[src/rtl/fnd_time_scan.sv]
// rtl/fnd_time_scan.sv - 4-digit 7-segment scan driver for msec/sec/min/hour time fields
module fnd_time_scan #(
    parameter int SCAN_DIV = 100_000
) (
    input  logic       clk,
    input  logic       rst,
    input  logic [6:0] i_msec,
    input  logic [5:0] i_sec,
    input  logic [5:0] i_min,
    input  logic [4:0] i_hour,
    input  logic       i_mode,
    input  logic       i_half_sec,
    output logic [3:0] o_fnd_com,
    output logic [7:0] o_fnd_data
);
    localparam int CNT_W = $clog2(SCAN_DIV);
    localparam logic [3:0] DIGIT_DASH = 4'hF;

    logic [CNT_W-1:0] prescaler;
    logic             scan_tick;
    logic [1:0]       sel;

    logic [6:0] msec_q;
    logic [5:0] sec_q;
    logic [5:0] min_q;
    logic [4:0] hour_q;
    logic       mode_q;

    logic [6:0] pair_val;
    logic [6:0] pair_max;
    logic [3:0] digit;
    logic [7:0] seg_next;

    assign scan_tick = (prescaler == CNT_W'(SCAN_DIV - 1));

    // Snapshot is taken on the last tick of a frame so all four digits show one coherent time.
    always_ff @(posedge clk) begin
        if (rst) begin
            prescaler <= '0;
            sel       <= 2'd0;
            msec_q    <= '0;
            sec_q     <= '0;
            min_q     <= '0;
            hour_q    <= '0;
            mode_q    <= 1'b0;
        end else begin
            prescaler <= scan_tick ? '0 : prescaler + CNT_W'(1);
            if (scan_tick) begin
                sel <= sel + 2'd1;
            end
            if (scan_tick && sel == 2'd3) begin
                msec_q <= i_msec;
                sec_q  <= i_sec;
                min_q  <= i_min;
                hour_q <= i_hour;
                mode_q <= i_mode;
            end
        end
    end

    function automatic logic [7:0] seg_code(input logic [3:0] d);
        case (d)
            4'd0:    seg_code = 8'hC0;
            4'd1:    seg_code = 8'hF9;
            4'd2:    seg_code = 8'hA4;
            4'd3:    seg_code = 8'hB0;
            4'd4:    seg_code = 8'h99;
            4'd5:    seg_code = 8'h92;
            4'd6:    seg_code = 8'h82;
            4'd7:    seg_code = 8'hF8;
            4'd8:    seg_code = 8'h80;
            4'd9:    seg_code = 8'h90;
            default: seg_code = 8'hBF;
        endcase
    endfunction

    // sel[1] picks the upper (sec/hour) or lower (msec/min) pair; sel[0] picks tens vs ones.
    always_comb begin
        pair_val = '0;
        pair_max = '0;
        case ({mode_q, sel[1]})
            2'b00: begin pair_val = msec_q;          pair_max = 7'd99; end
            2'b01: begin pair_val = {1'b0, sec_q};   pair_max = 7'd59; end
            2'b10: begin pair_val = {1'b0, min_q};   pair_max = 7'd59; end
            default: begin pair_val = {2'b0, hour_q}; pair_max = 7'd23; end
        endcase
        if (pair_val > pair_max) begin
            digit = DIGIT_DASH;
        end else if (sel[0]) begin
            digit = 4'(pair_val / 7'd10);
        end else begin
            digit = 4'(pair_val % 7'd10);
        end
        seg_next = seg_code(digit);
        if (sel == 2'd2 && i_half_sec) begin
            seg_next[7] = 1'b0;
        end
    end

    always_ff @(posedge clk) begin
        if (rst) begin
            o_fnd_com  <= 4'b1111;
            o_fnd_data <= 8'hFF;
        end else begin
            o_fnd_com  <= ~(4'b0001 << sel);
            o_fnd_data <= seg_next;
        end
    end
endmodule

[config.mk]
export PLATFORM = asap7
export DESIGN_NAME = fnd_time_scan
export DESIGN_NICKNAME = d
export VERILOG_FILES = /design/src/rtl/fnd_time_scan.sv
export SDC_FILE = /design/constraint.sdc
export NUM_CORES = 1
export LEC_CHECK = 0
export BUFFER_PORTS_ARGS = -buffer_cell BUFx2_ASAP7_75t_R
export CAP_MARGIN = 20
export CORE_ASPECT_RATIO = 1.1
export CORE_MARGIN = 1.2
export CORE_UTILIZATION = 58
export CORNER = BC
export DETAILED_ROUTE_END_ITERATION = 8
export PLACE_DENSITY = 0.78
export SLEW_MARGIN = 20
export SYNTH_ARGS = -nofsm -noshare
export SYNTH_HDL_FRONTEND = slang
export SYNTH_SLANG_ARGS = --single-unit
[constraint.sdc]
# times in ps, capacitances in fF
create_clock -name clk -period 630 [get_ports clk]
set_input_delay 31.5 -clock clk [delete_from_list [all_inputs] [get_ports clk]]
set_output_delay 31.5 -clock clk [all_outputs]
set_load 0.5 [all_outputs]
==> impl_metrics.env, run 1 <==
export IMPL_synth_async_reset_ratio_pct=0
export IMPL_design_core_area_um2=77.83
export IMPL_syn_cell_area_um2=46.79
export IMPL_grt_pass1_wl_um=1285
export IMPL_reg2reg_from="sel[1]"
export IMPL_critical_path_max_fanout=25
export IMPL_period_share_pct=69.76
export IMPL_grt_start_max_net_pins=52
export IMPL_max_slew_worst_pin_slew_ps=146.6
export IMPL_cts_tree="built"
export IMPL_num_fill_cells=454
export IMPL_slew_headroom_pct=54.19
export IMPL_synth_seq_area_share_pct=34.90
export IMPL_hold_path_startpoint="i_msec[6]"
export IMPL_startpoint_type="flop"
export IMPL_io_pins=40
export IMPL_drt_iter0_drc=99
export IMPL_setup_violations=0
export IMPL_vias=3152
export IMPL_area_growth_pct=9.972
export IMPL_htree_num_levels=2
export IMPL_ant_nets=0
export IMPL_synthFlopType="DFFHQNx1"
export IMPL_final_cell_mix="DFFHQNx1, BUFx2, NAND2x1"
export IMPL_yosysTopAreaCellShare_pct=34.90
export IMPL_cts_made_buffers=5
export IMPL_path_class="flop to flop"
export IMPL_cap_violations=0
export IMPL_final_cell_area_um2=51.45
export IMPL_leakagePower_nw=33.69
export IMPL_firstDrtPassIters=3
export IMPL_grt_pass1_vias=2875
export IMPL_wirelength_um=766
export IMPL_status="completed"
export IMPL_rrSetupSlack_ps=191
export IMPL_synth_warnings=2
export IMPL_final_common_cell="DFFHQNx1"
export IMPL_syn_avg_cell_area_um2=0.1341
export IMPL_synth_seq_cells=56
export IMPL_fmax_ghz=2.276
export IMPL_worst_setup_path_end_kind="flop"
export IMPL_drive_gt1_share_pct=39.90
export IMPL_worstHoldPathType="input port to flop"
export IMPL_insertion_delay_ps=45
export IMPL_clk_pin_slew_ps=41
export IMPL_start_util_pct=60.12
export IMPL_crit_required_ps=667
export IMPL_ys_top_cells_by_area="DFFHQNx1, NAND2x1, OA211x2"
export IMPL_finalHoldViolCount=0
export IMPL_finClkSkew_ps=5.077
export IMPL_grt_overflow=0
export IMPL_place_area_um2=50.21
export IMPL_die_area_um2=129.6
export IMPL_regArea_um2=16.33
export IMPL_power_density_nw_per_um2=4217
export IMPL_num_antenna_cells=0
export IMPL_synth_cells=349
export IMPL_die_width_um=10.96
export IMPL_hpwl_um=585.6
export IMPL_syn_nets=377
export IMPL_crit_end="o_fnd_data[3]"
export IMPL_numPortBuffers=39
export IMPL_crit_start="sel[1]"
export IMPL_rows=34
export IMPL_hold_ws_ps=2.128
export IMPL_vdd_drop_max_mv=1.280
export IMPL_clock_sinks=56
export IMPL_wl_per_cell_um=1.706
export IMPL_nNetsFinal=408
export IMPL_fin_ws_ps=190.5
export IMPL_regToRegEndpoint="o_fnd_data[3]"
export IMPL_drc=0
export IMPL_clockBufferDepth=2
export IMPL_arrival_ps=476
export IMPL_cts_root_buf="BUFx2"
export IMPL_multi_input_area_um2=27.69
export IMPL_r2r_cells=10
export IMPL_gp_congestion=0.6045
export IMPL_cts_resized_gates=0
export IMPL_rsz0062_at_grt="false"
export IMPL_netlist_cell_type_count=40
export IMPL_post_route_min_period_ps=439.5
export IMPL_via_per_inst=7.020
export IMPL_fin_setup_tns_ps=0
export IMPL_pre_cts_ws_ps=197.8
export IMPL_drv_slew=0
export IMPL_gr_usage_all_layers_pct=7.325
export IMPL_synth_top_area_cell="DFFHQNx1"
export IMPL_die_y_um=11.82
## area by class of cell
| type | instances | area share, % |
|---|---|---|
| Timing Repair Buffer | 43 | 6.121 |
| Multi-Input combinational cell | 245 | 53.81 |
| Clock inverter | 2 | 0.8218 |
| Sequential cell | 56 | 31.74 |
| Clock buffer | 6 | 1.162 |
| Inverter | 29 | 2.494 |
| Tap cell | 68 | 3.854 |
## cells in the mapped netlist, types with 7 or more instances
cell type  count
DFFHQNx1      56
NAND2x1       45
OA211x2       33
INVx1         28
AND2x2        21
AND3x1        17
AO21x1        17
BUFx2         14
AO211x2       11
OR3x1         11
AND4x1         9
OAI21x1        8
AOI211x1       7
## layer usage
| layer | up-vias | track usage [%] | wire (um) |
|---|---|---|---|
| M3 | 137 | 14.56 | 373 |
| M4 | 25 | 2.353 | 54 |
| M2 | 1690 | 16.68 | 315 |
| M6 | 0 | 0 | 0 |
| M1 | 1300 | - | - |
| M5 | 0 | 1.981 | 22 |
| M7 | - | 0 | 0 |
## registers in the layout, indices dropped and copies added, names as in the netlist
register and cells:
msec_q 7, prescaler 17, mode_q 1, sel 2, o_fnd_data 8, o_fnd_com 4
min_q 6, sec_q 6, hour_q 5
## cells by family after synthesis
| family | synth area share [%] |
|---|---|
| buffers and inverters | 5.921 |
| DFF | 34.90 |
| adders and majority gates | 0.5609 |
| AOI/OAI and AO/OA | 27.67 |
| xor gates and xnor gates | 3.116 |
| and+or+nand+nor | 27.83 |
## worst max-delay path, cell delays in order (launching register included)
cell      delay, ps
DFFHQNx1         90
INVx1            90
AO211x2          48
AND2x2           28
OR4x1            15
AND4x1           37
AND4x1           26
AO221x1          23
AO21x1           20
XNOR2x2          24
AO211x2          20
## power breakdown
| group | leakage, nW | internal, mW | total, mW | switching [mW] |
|---|---|---|---|---|
| clock | 0.610 | 0.0251 | 0.0718 | 0.0466 |
| combinational | 24.2 | 0.00606 | 0.0101 | 0.00399 |
| sequential | 8.92 | 0.134 | 0.135 | 0.000932 |
## repair_timing
action,CTS,global route
hold buffers,0,3
setup buffers,0,0
hold endpoints to repair,0,3
## worst min path at each step
stage	end	slack (ps)	cells after the start
after floorplan	o_fnd_data[7]	40	2
after global placement	prescaler[4]	45	2
after detailed placement	prescaler[2]	46	2
after CTS	o_fnd_data[7]	0.02	3
after global routing	msec_q[6]	0.1	2
final	msec_q[6]	2	2
## per-stage QoR
stage	total power, mW	std cells	util, %
finish	0.2170	449	66.11
global route	0.2227	449	66.11
CTS	0.2175	446	65.83
detailed placement	0.1499	438	64.52
global placement	0.1498	438	64.52
floorplan	0.1452	349	-
Note: power is estimated with default switching activity, not from simulation.
==> run 2: changes to the inputs <==
==> constraint.sdc (replaced) <==
# times in ps, capacitances in fF
create_clock -name clk -period 450 [get_ports clk]
set_input_delay 22.5 -clock clk [delete_from_list [all_inputs] [get_ports clk]]
set_output_delay 22.5 -clock clk [all_outputs]
set_load 0.5 [all_outputs]
==> run 2 against run 1 <==
  * Global-route usage rose by 0.24 points
  * Die area did not move
  * Fmax rose by 23%
  * Clock power rose by 39%
  * Count of clock-buffer cells in the layout did not move
  * Non-clock buffer count rose by 26
  * Utilization rose by 2.5 points
  * Largest cell class unchanged
  * Largest power group unchanged
==> impl_metrics.env, run 2 (same netlist as run 1, synthesis figures left out) <==
export IMPL_swShare_pct=23.73
export IMPL_vdd_drop_max_mv=1.998
export IMPL_drive_gt1_share_pct=43.73
export IMPL_gp_congestion=0.6253
export IMPL_setup_violations=0
export IMPL_arrival_ps=394
export IMPL_seqPwrFrac_pct=61.4
export IMPL_area_growth_pct=14.09
export IMPL_slew_headroom_pct=57.91
export IMPL_p_int_mw=0.2351
export IMPL_fin_util_pct=68.58
export IMPL_firstDrtPassIters=4
export IMPL_wirelength_um=786
export IMPL_start_util_pct=60.12
export IMPL_design_core_area_um2=77.83
export IMPL_reg_largest_list="prescaler: 17 flops, o_fnd_data: 8 flops, msec_q: 7 flops"
export IMPL_vias=3290
export IMPL_hpwl_um=580.8
export IMPL_clock_sinks=56
export IMPL_final_common_cell="BUFx2"
export IMPL_drv_slew=0
export IMPL_clock_power_share_pct=32.5
export IMPL_num_fill_cells=421
export IMPL_power_density_nw_per_um2=5775
export IMPL_crit_required_ps=488
export IMPL_finalHoldViolCount=0
export IMPL_numPortBuffers=39
export IMPL_rsz0062_at_grt="false"
export IMPL_final_cell_mix="BUFx2, DFFHQNx1, NAND2x1"
export IMPL_via_per_inst=6.926
export IMPL_htree_num_levels=2
export IMPL_status="completed"
export IMPL_gr_usage_all_layers_pct=7.565
export IMPL_critical_path_max_fanout=20
export IMPL_num_antenna_cells=0
export IMPL_max_slew_worst_pin_slew_ps=134.7
export IMPL_grt_overflow=0
export IMPL_rrSetupSlack_ps=93
export IMPL_total_power_mw=0.3082
export IMPL_hold_ws_ps=3.204
export IMPL_r2r_cells=10
export IMPL_startpoint_type="flop"
export IMPL_hold_end="o_fnd_data[7]"
export IMPL_drc=0
export IMPL_fin_setup_tns_ps=0
export IMPL_grt_start_max_net_pins=52
export IMPL_min_path_cells=4
export IMPL_die_width_um=10.96
export IMPL_io_pins=40
export IMPL_path_class="flop to flop"
export IMPL_pwr_share_comb_pct=6.1
export IMPL_period_share_pct=79.22
export IMPL_cap_violations=0
export IMPL_clk_pin_slew_ps=41
export IMPL_post_route_min_period_ps=356.5
export IMPL_route_m3_wl_um=396
export IMPL_finClkSkew_ps=5.552
export IMPL_leakagePower_nw=35.05
export IMPL_regToRegEndpoint="o_fnd_data[3]"
export IMPL_die_area_um2=129.6
export IMPL_insertion_delay_ps=45
export IMPL_grt_pass1_vias=3071
export IMPL_die_y_um=11.82
export IMPL_ant_nets=0
export IMPL_wl_m2_um=330
export IMPL_nNetsFinal=434
export IMPL_cts_resized_gates=0
export IMPL_crit_start="sel[1]"
export IMPL_cts_made_buffers=5
export IMPL_worst_setup_path_end_kind="flop"
export IMPL_wl_per_cell_um=1.655
export IMPL_largest_reg_flops=17
export IMPL_drt_iter0_drc=134
export IMPL_hold_path_startpoint="i_half_sec"
export IMPL_cts_root_buf="BUFx2"
export IMPL_power_net_switching_mw=0.07313
export IMPL_reg2reg_from="sel[1]"
export IMPL_wl_m4_um=40
export IMPL_worstHoldPathType="input port to flop"
export IMPL_fmax_ghz=2.805
export IMPL_clockBufferDepth=2
export IMPL_rows=34
export IMPL_postCtsSetupBuffers=0
export IMPL_grt_pass1_wl_um=1327
export IMPL_cts_tree="built"
export IMPL_largest_register="prescaler"
-- run 2: cell types whose count changed in the layout (fill, tap and decap cells not counted) --
cell / change
BUFx2: +24
BUFx3: +2
-- run 2: metrics by stage --
stage,worst slack [ps],std cells,area [um2]
after floorplan,138.2,349,46.79
after global placement,102.6,440,50.39
after detailed placement,97.87,440,50.39
after CTS,95.04,475,53.38
after global routing,85.29,475,53.38
final,93.50,475,53.38
-- run 2: worst max path at each step --
stage / to / slack [ps] / cells past startpoint
after detailed placement: o_fnd_data[3] / 98 / 10
after CTS: o_fnd_data[3] / 95 / 10
after global placement: o_fnd_data[3] / 103 / 10
after global routing: o_fnd_data[3] / 85 / 10
after floorplan: o_fnd_data[3] / 138 / 11
final: o_fnd_data[3] / 93 / 10
-- run 2: power by group through the flow --
stage	clock, mW	combinational [mW]	sequential [mW]
2_1_floorplan	0	0.00724	0.196
3_3_place_gp	0	0.0136	0.196
3_5_place_dp	0	0.0137	0.196
4_1_cts	0.102	0.0188	0.189
5_1_grt	0.107	0.0198	0.190
6_report	0.100	0.0188	0.189
-- run 2: final cells by class --
type                            count  area (um2)  share of cell area, %
Multi-Input combinational cell    245       27.69                  51.87
Inverter                           29       1.283                  2.404
Timing Repair Buffer               69       5.074                  9.506
Sequential cell                    56       16.33                  30.59
Tap cell                           68       1.983                  3.715
Clock buffer                        6      0.5978                  1.120
Clock inverter                      2      0.4228                 0.7921
-- run 2: worst max-delay path, stage by stage, from the launching register on --
cell      delay [ps]
DFFHQNx1          44
INVx1             58
AOI211x1          41
OR3x1             36
AO33x2            35
OA21x2            19
AO21x1            15
AO221x1           29
AO21x1            22
XNOR2x2           24
AO211x2           20
-- run 2: what timing repair did --
action | in CTS | in global routing
hold endpoints to repair | 28 | 0
endpoints found under the setup margin | 0 | 0
hold buffers | 27 | 0
-- run 2: layer usage --
layer / GRT usage [%] / part of all wire [%]
M4: 1.956 / 5.1
M6: 0 / 0
M5: 1.818 / 2.5
M7: 0 / 0
M2: 17.24 / 42
M3: 15.57 / 50
==> run 3: changes to the inputs <==
--- a/config.mk
+++ b/config.mk
@@ -9,10 +9,10 @@
 export CAP_MARGIN = 20
 export CORE_ASPECT_RATIO = 1.1
 export CORE_MARGIN = 1.2
-export CORE_UTILIZATION = 58
+export CORE_UTILIZATION = 53
 export CORNER = BC
 export DETAILED_ROUTE_END_ITERATION = 8
-export PLACE_DENSITY = 0.78
+export PLACE_DENSITY = 0.75
 export SLEW_MARGIN = 20
 export SYNTH_ARGS = -nofsm -noshare
 export SYNTH_HDL_FRONTEND = slang
==> constraint.sdc (replaced) <==
# times in ps, capacitances in fF
create_clock -name clk -period 315 [get_ports clk]
set_input_delay 15.75 -clock clk [delete_from_list [all_inputs] [get_ports clk]]
set_output_delay 15.75 -clock clk [all_outputs]
set_load 0.5 [all_outputs]
==> run 3 against run 2 <==
  * Register-to-register slack worse by 84 ps
  * Sequential share of layout area shrank 2.0 points
  * Non-clock buffer count up 42
  * Clock power increased by 41%
  * Fmax rose by 17%
  * Largest power group unchanged
==> impl_metrics.env, run 3 (same netlist as run 1, synthesis figures left out) <==
export IMPL_finClkSkew_ps=4.328
export IMPL_power_net_switching_mw=0.1027
export IMPL_critical_path_max_fanout=16
export IMPL_gr_usage_all_layers_pct=7.341
export IMPL_worst_setup_path_end_kind="flop"
export IMPL_clockBufferDepth=2
export IMPL_cap_violations=0
export IMPL_wl_per_cell_um=1.624
export IMPL_max_slew_worst_pin_slew_ps=142.0
export IMPL_final_cell_mix="BUFx2, DFFHQNx1, NAND2x1"
export IMPL_worstHoldPathType="input port to flop"
export IMPL_reg_largest_list="prescaler: 17 flops, o_fnd_data: 8 flops, msec_q: 7 flops"
export IMPL_die_width_um=11.36
export IMPL_firstDrtPassIters=4
export IMPL_post_route_min_period_ps=305.7
export IMPL_die_y_um=12.25
export IMPL_grt_pass1_wl_um=1377
export IMPL_place_area_um2=52.23
export IMPL_fin_util_pct=67.77
export IMPL_pre_cts_ws_ps=7.298
export IMPL_cts_made_buffers=5
export IMPL_hold_ws_ps=1.418
export IMPL_drv_slew=0
export IMPL_largest_reg_flops=17
export IMPL_fmax_ghz=3.271
export IMPL_drt_iter0_drc=64
export IMPL_crit_path_frequent_cell="AO211x2"
export IMPL_num_fill_cells=413
export IMPL_design_core_area_um2=84.20
export IMPL_grt_pass1_vias=3176
export IMPL_seqPwrFrac_pct=60.7
export IMPL_ant_nets=0
export IMPL_crit_path_top_delay_cell="DFFHQNx1"
export IMPL_rrSetupSlack_ps=9
export IMPL_wl_m4_um=64
export IMPL_period_share_pct=97.05
export IMPL_p_int_mw=0.3419
export IMPL_die_area_um2=139.2
export IMPL_start_util_pct=55.57
export IMPL_fin_ws_ps=9.289
export IMPL_startpoint_type="flop"
export IMPL_wl_m2_um=326
export IMPL_via_per_inst=6.653
export IMPL_finalHoldViolCount=0
export IMPL_cp_top_family="compound AO/OA/AOI/OAI gates"
export IMPL_multi_input_area_um2=27.72
export IMPL_status="completed"
export IMPL_swShare_pct=23.10
export IMPL_hpwl_um=608.5
export IMPL_top_layer_used="M5"
export IMPL_r2r_cells=11
export IMPL_num_antenna_cells=0
export IMPL_vdd_drop_max_mv=2.670
export IMPL_vias=3453
export IMPL_nNetsFinal=476
export IMPL_clock_sinks=56
export IMPL_cts_tree="built"
export IMPL_finalNonFillerCells=519
export IMPL_crit_buf_inv=2
export IMPL_slowest_delay_ps=47
export IMPL_crit_required_ps=352
export IMPL_cts_root_buf="BUFx2"
export IMPL_largest_register="prescaler"
export IMPL_gp_congestion=0.6137
export IMPL_io_pins=40
export IMPL_route_m3_wl_um=422
export IMPL_drive_gt1_share_pct=49.44
export IMPL_pwr_share_comb_pct=7.7
export IMPL_final_cell_area_um2=57.07
export IMPL_regToRegEndpoint="o_fnd_data[3]"
export IMPL_path_class="flop to flop"
export IMPL_placed_cells=459
export IMPL_arrival_ps=342
export IMPL_grt_start_max_net_pins=52
export IMPL_slew_headroom_pct=55.64
export IMPL_insertion_delay_ps=44
export IMPL_grt_overflow=0
export IMPL_rows=35
export IMPL_area_growth_pct=21.97
export IMPL_clk_pin_slew_ps=39
export IMPL_reg2reg_from="sel[1]"
export IMPL_worstPathCellList="INVx1 -> BUFx6f -> OR3x1 -> AND2x2 -> OA211x2 -> AO211x2 -> AND4x1 -> AO221x2 -> AO21x1 -> XNOR2x2 -> AO211x2"
export IMPL_crit_end="o_fnd_data[3]"
export IMPL_drc=0
export IMPL_setup_violations=0
export IMPL_htree_num_levels=2
export IMPL_numPortBuffers=39
export IMPL_crit_start="sel[1]"
export IMPL_regArea_um2=16.33
export IMPL_wirelength_um=843
export IMPL_clock_power_share_pct=31.6
export IMPL_crit_cells=11
export IMPL_final_common_cell="BUFx2"
export IMPL_power_density_nw_per_um2=7792
export IMPL_leakagePower_nw=39.07
-- run 3: cell type report --
cell class                      count  area share [%]
Clock buffer                        7           1.175
Clock inverter                      1          0.5621
Inverter                           29           2.248
Multi-Input combinational cell    245           48.57
Sequential cell                    56           28.62
Tap cell                           70           3.577
Timing Repair Buffer              111           15.25
-- run 3: repair_timing --
item,4_1_cts,5_1_grt
setup buffers,0,2
hold buffers,33,17
gates resized for setup,0,2
endpoints found under the setup margin,0,1
endpoints found under the hold margin,33,17
-- run 3: how the worst min path moves through the flow --
stage                from             to  slack, ps  depth (start not counted)
5_1_grt         i_msec[2]      msec_q[2]       -0.1                          3
6_report        i_msec[2]      msec_q[2]          1                          3
3_5_place_dp   i_half_sec  o_fnd_data[7]         36                          3
2_1_floorplan  i_half_sec  o_fnd_data[7]         25                          2
4_1_cts            i_mode         mode_q       0.05                          3
3_3_place_gp   i_half_sec  o_fnd_data[7]         36                          3
-- run 3: stage by stage --
| stage | TNS [ps] | power [mW] |
|---|---|---|
| global placement | 0 | 0.3002 |
| floorplan | 0 | 0.2904 |
| CTS | 0 | 0.4415 |
| finish | 0 | 0.4447 |
| global route | -0.7656 | 0.4561 |
| detailed placement | 0 | 0.3005 |
-- run 3: power by group through the flow --
| stage | combinational, mW | sequential (mW) | clock [mW] |
|---|---|---|---|
| finish | 0.0342 | 0.270 | 0.141 |
| global route | 0.0357 | 0.270 | 0.150 |
| CTS | 0.0294 | 0.270 | 0.142 |
| detailed placement | 0.0205 | 0.280 | 0 |
| global placement | 0.0202 | 0.280 | 0 |
| floorplan | 0.0103 | 0.280 | 0 |
-- run 3: tightest hold or removal path, stage by stage --
cell     delay [ps]
BUFx2            10
BUFx2            12
OA211x2          21
-- run 3: metal layers --
metal,up-vias,GRT usage [%]
M2,1825,16.62
M5,0,2.008
M7,-,0
M6,0,0
M3,168,14.71
M4,25,2.279
M1,1435,-
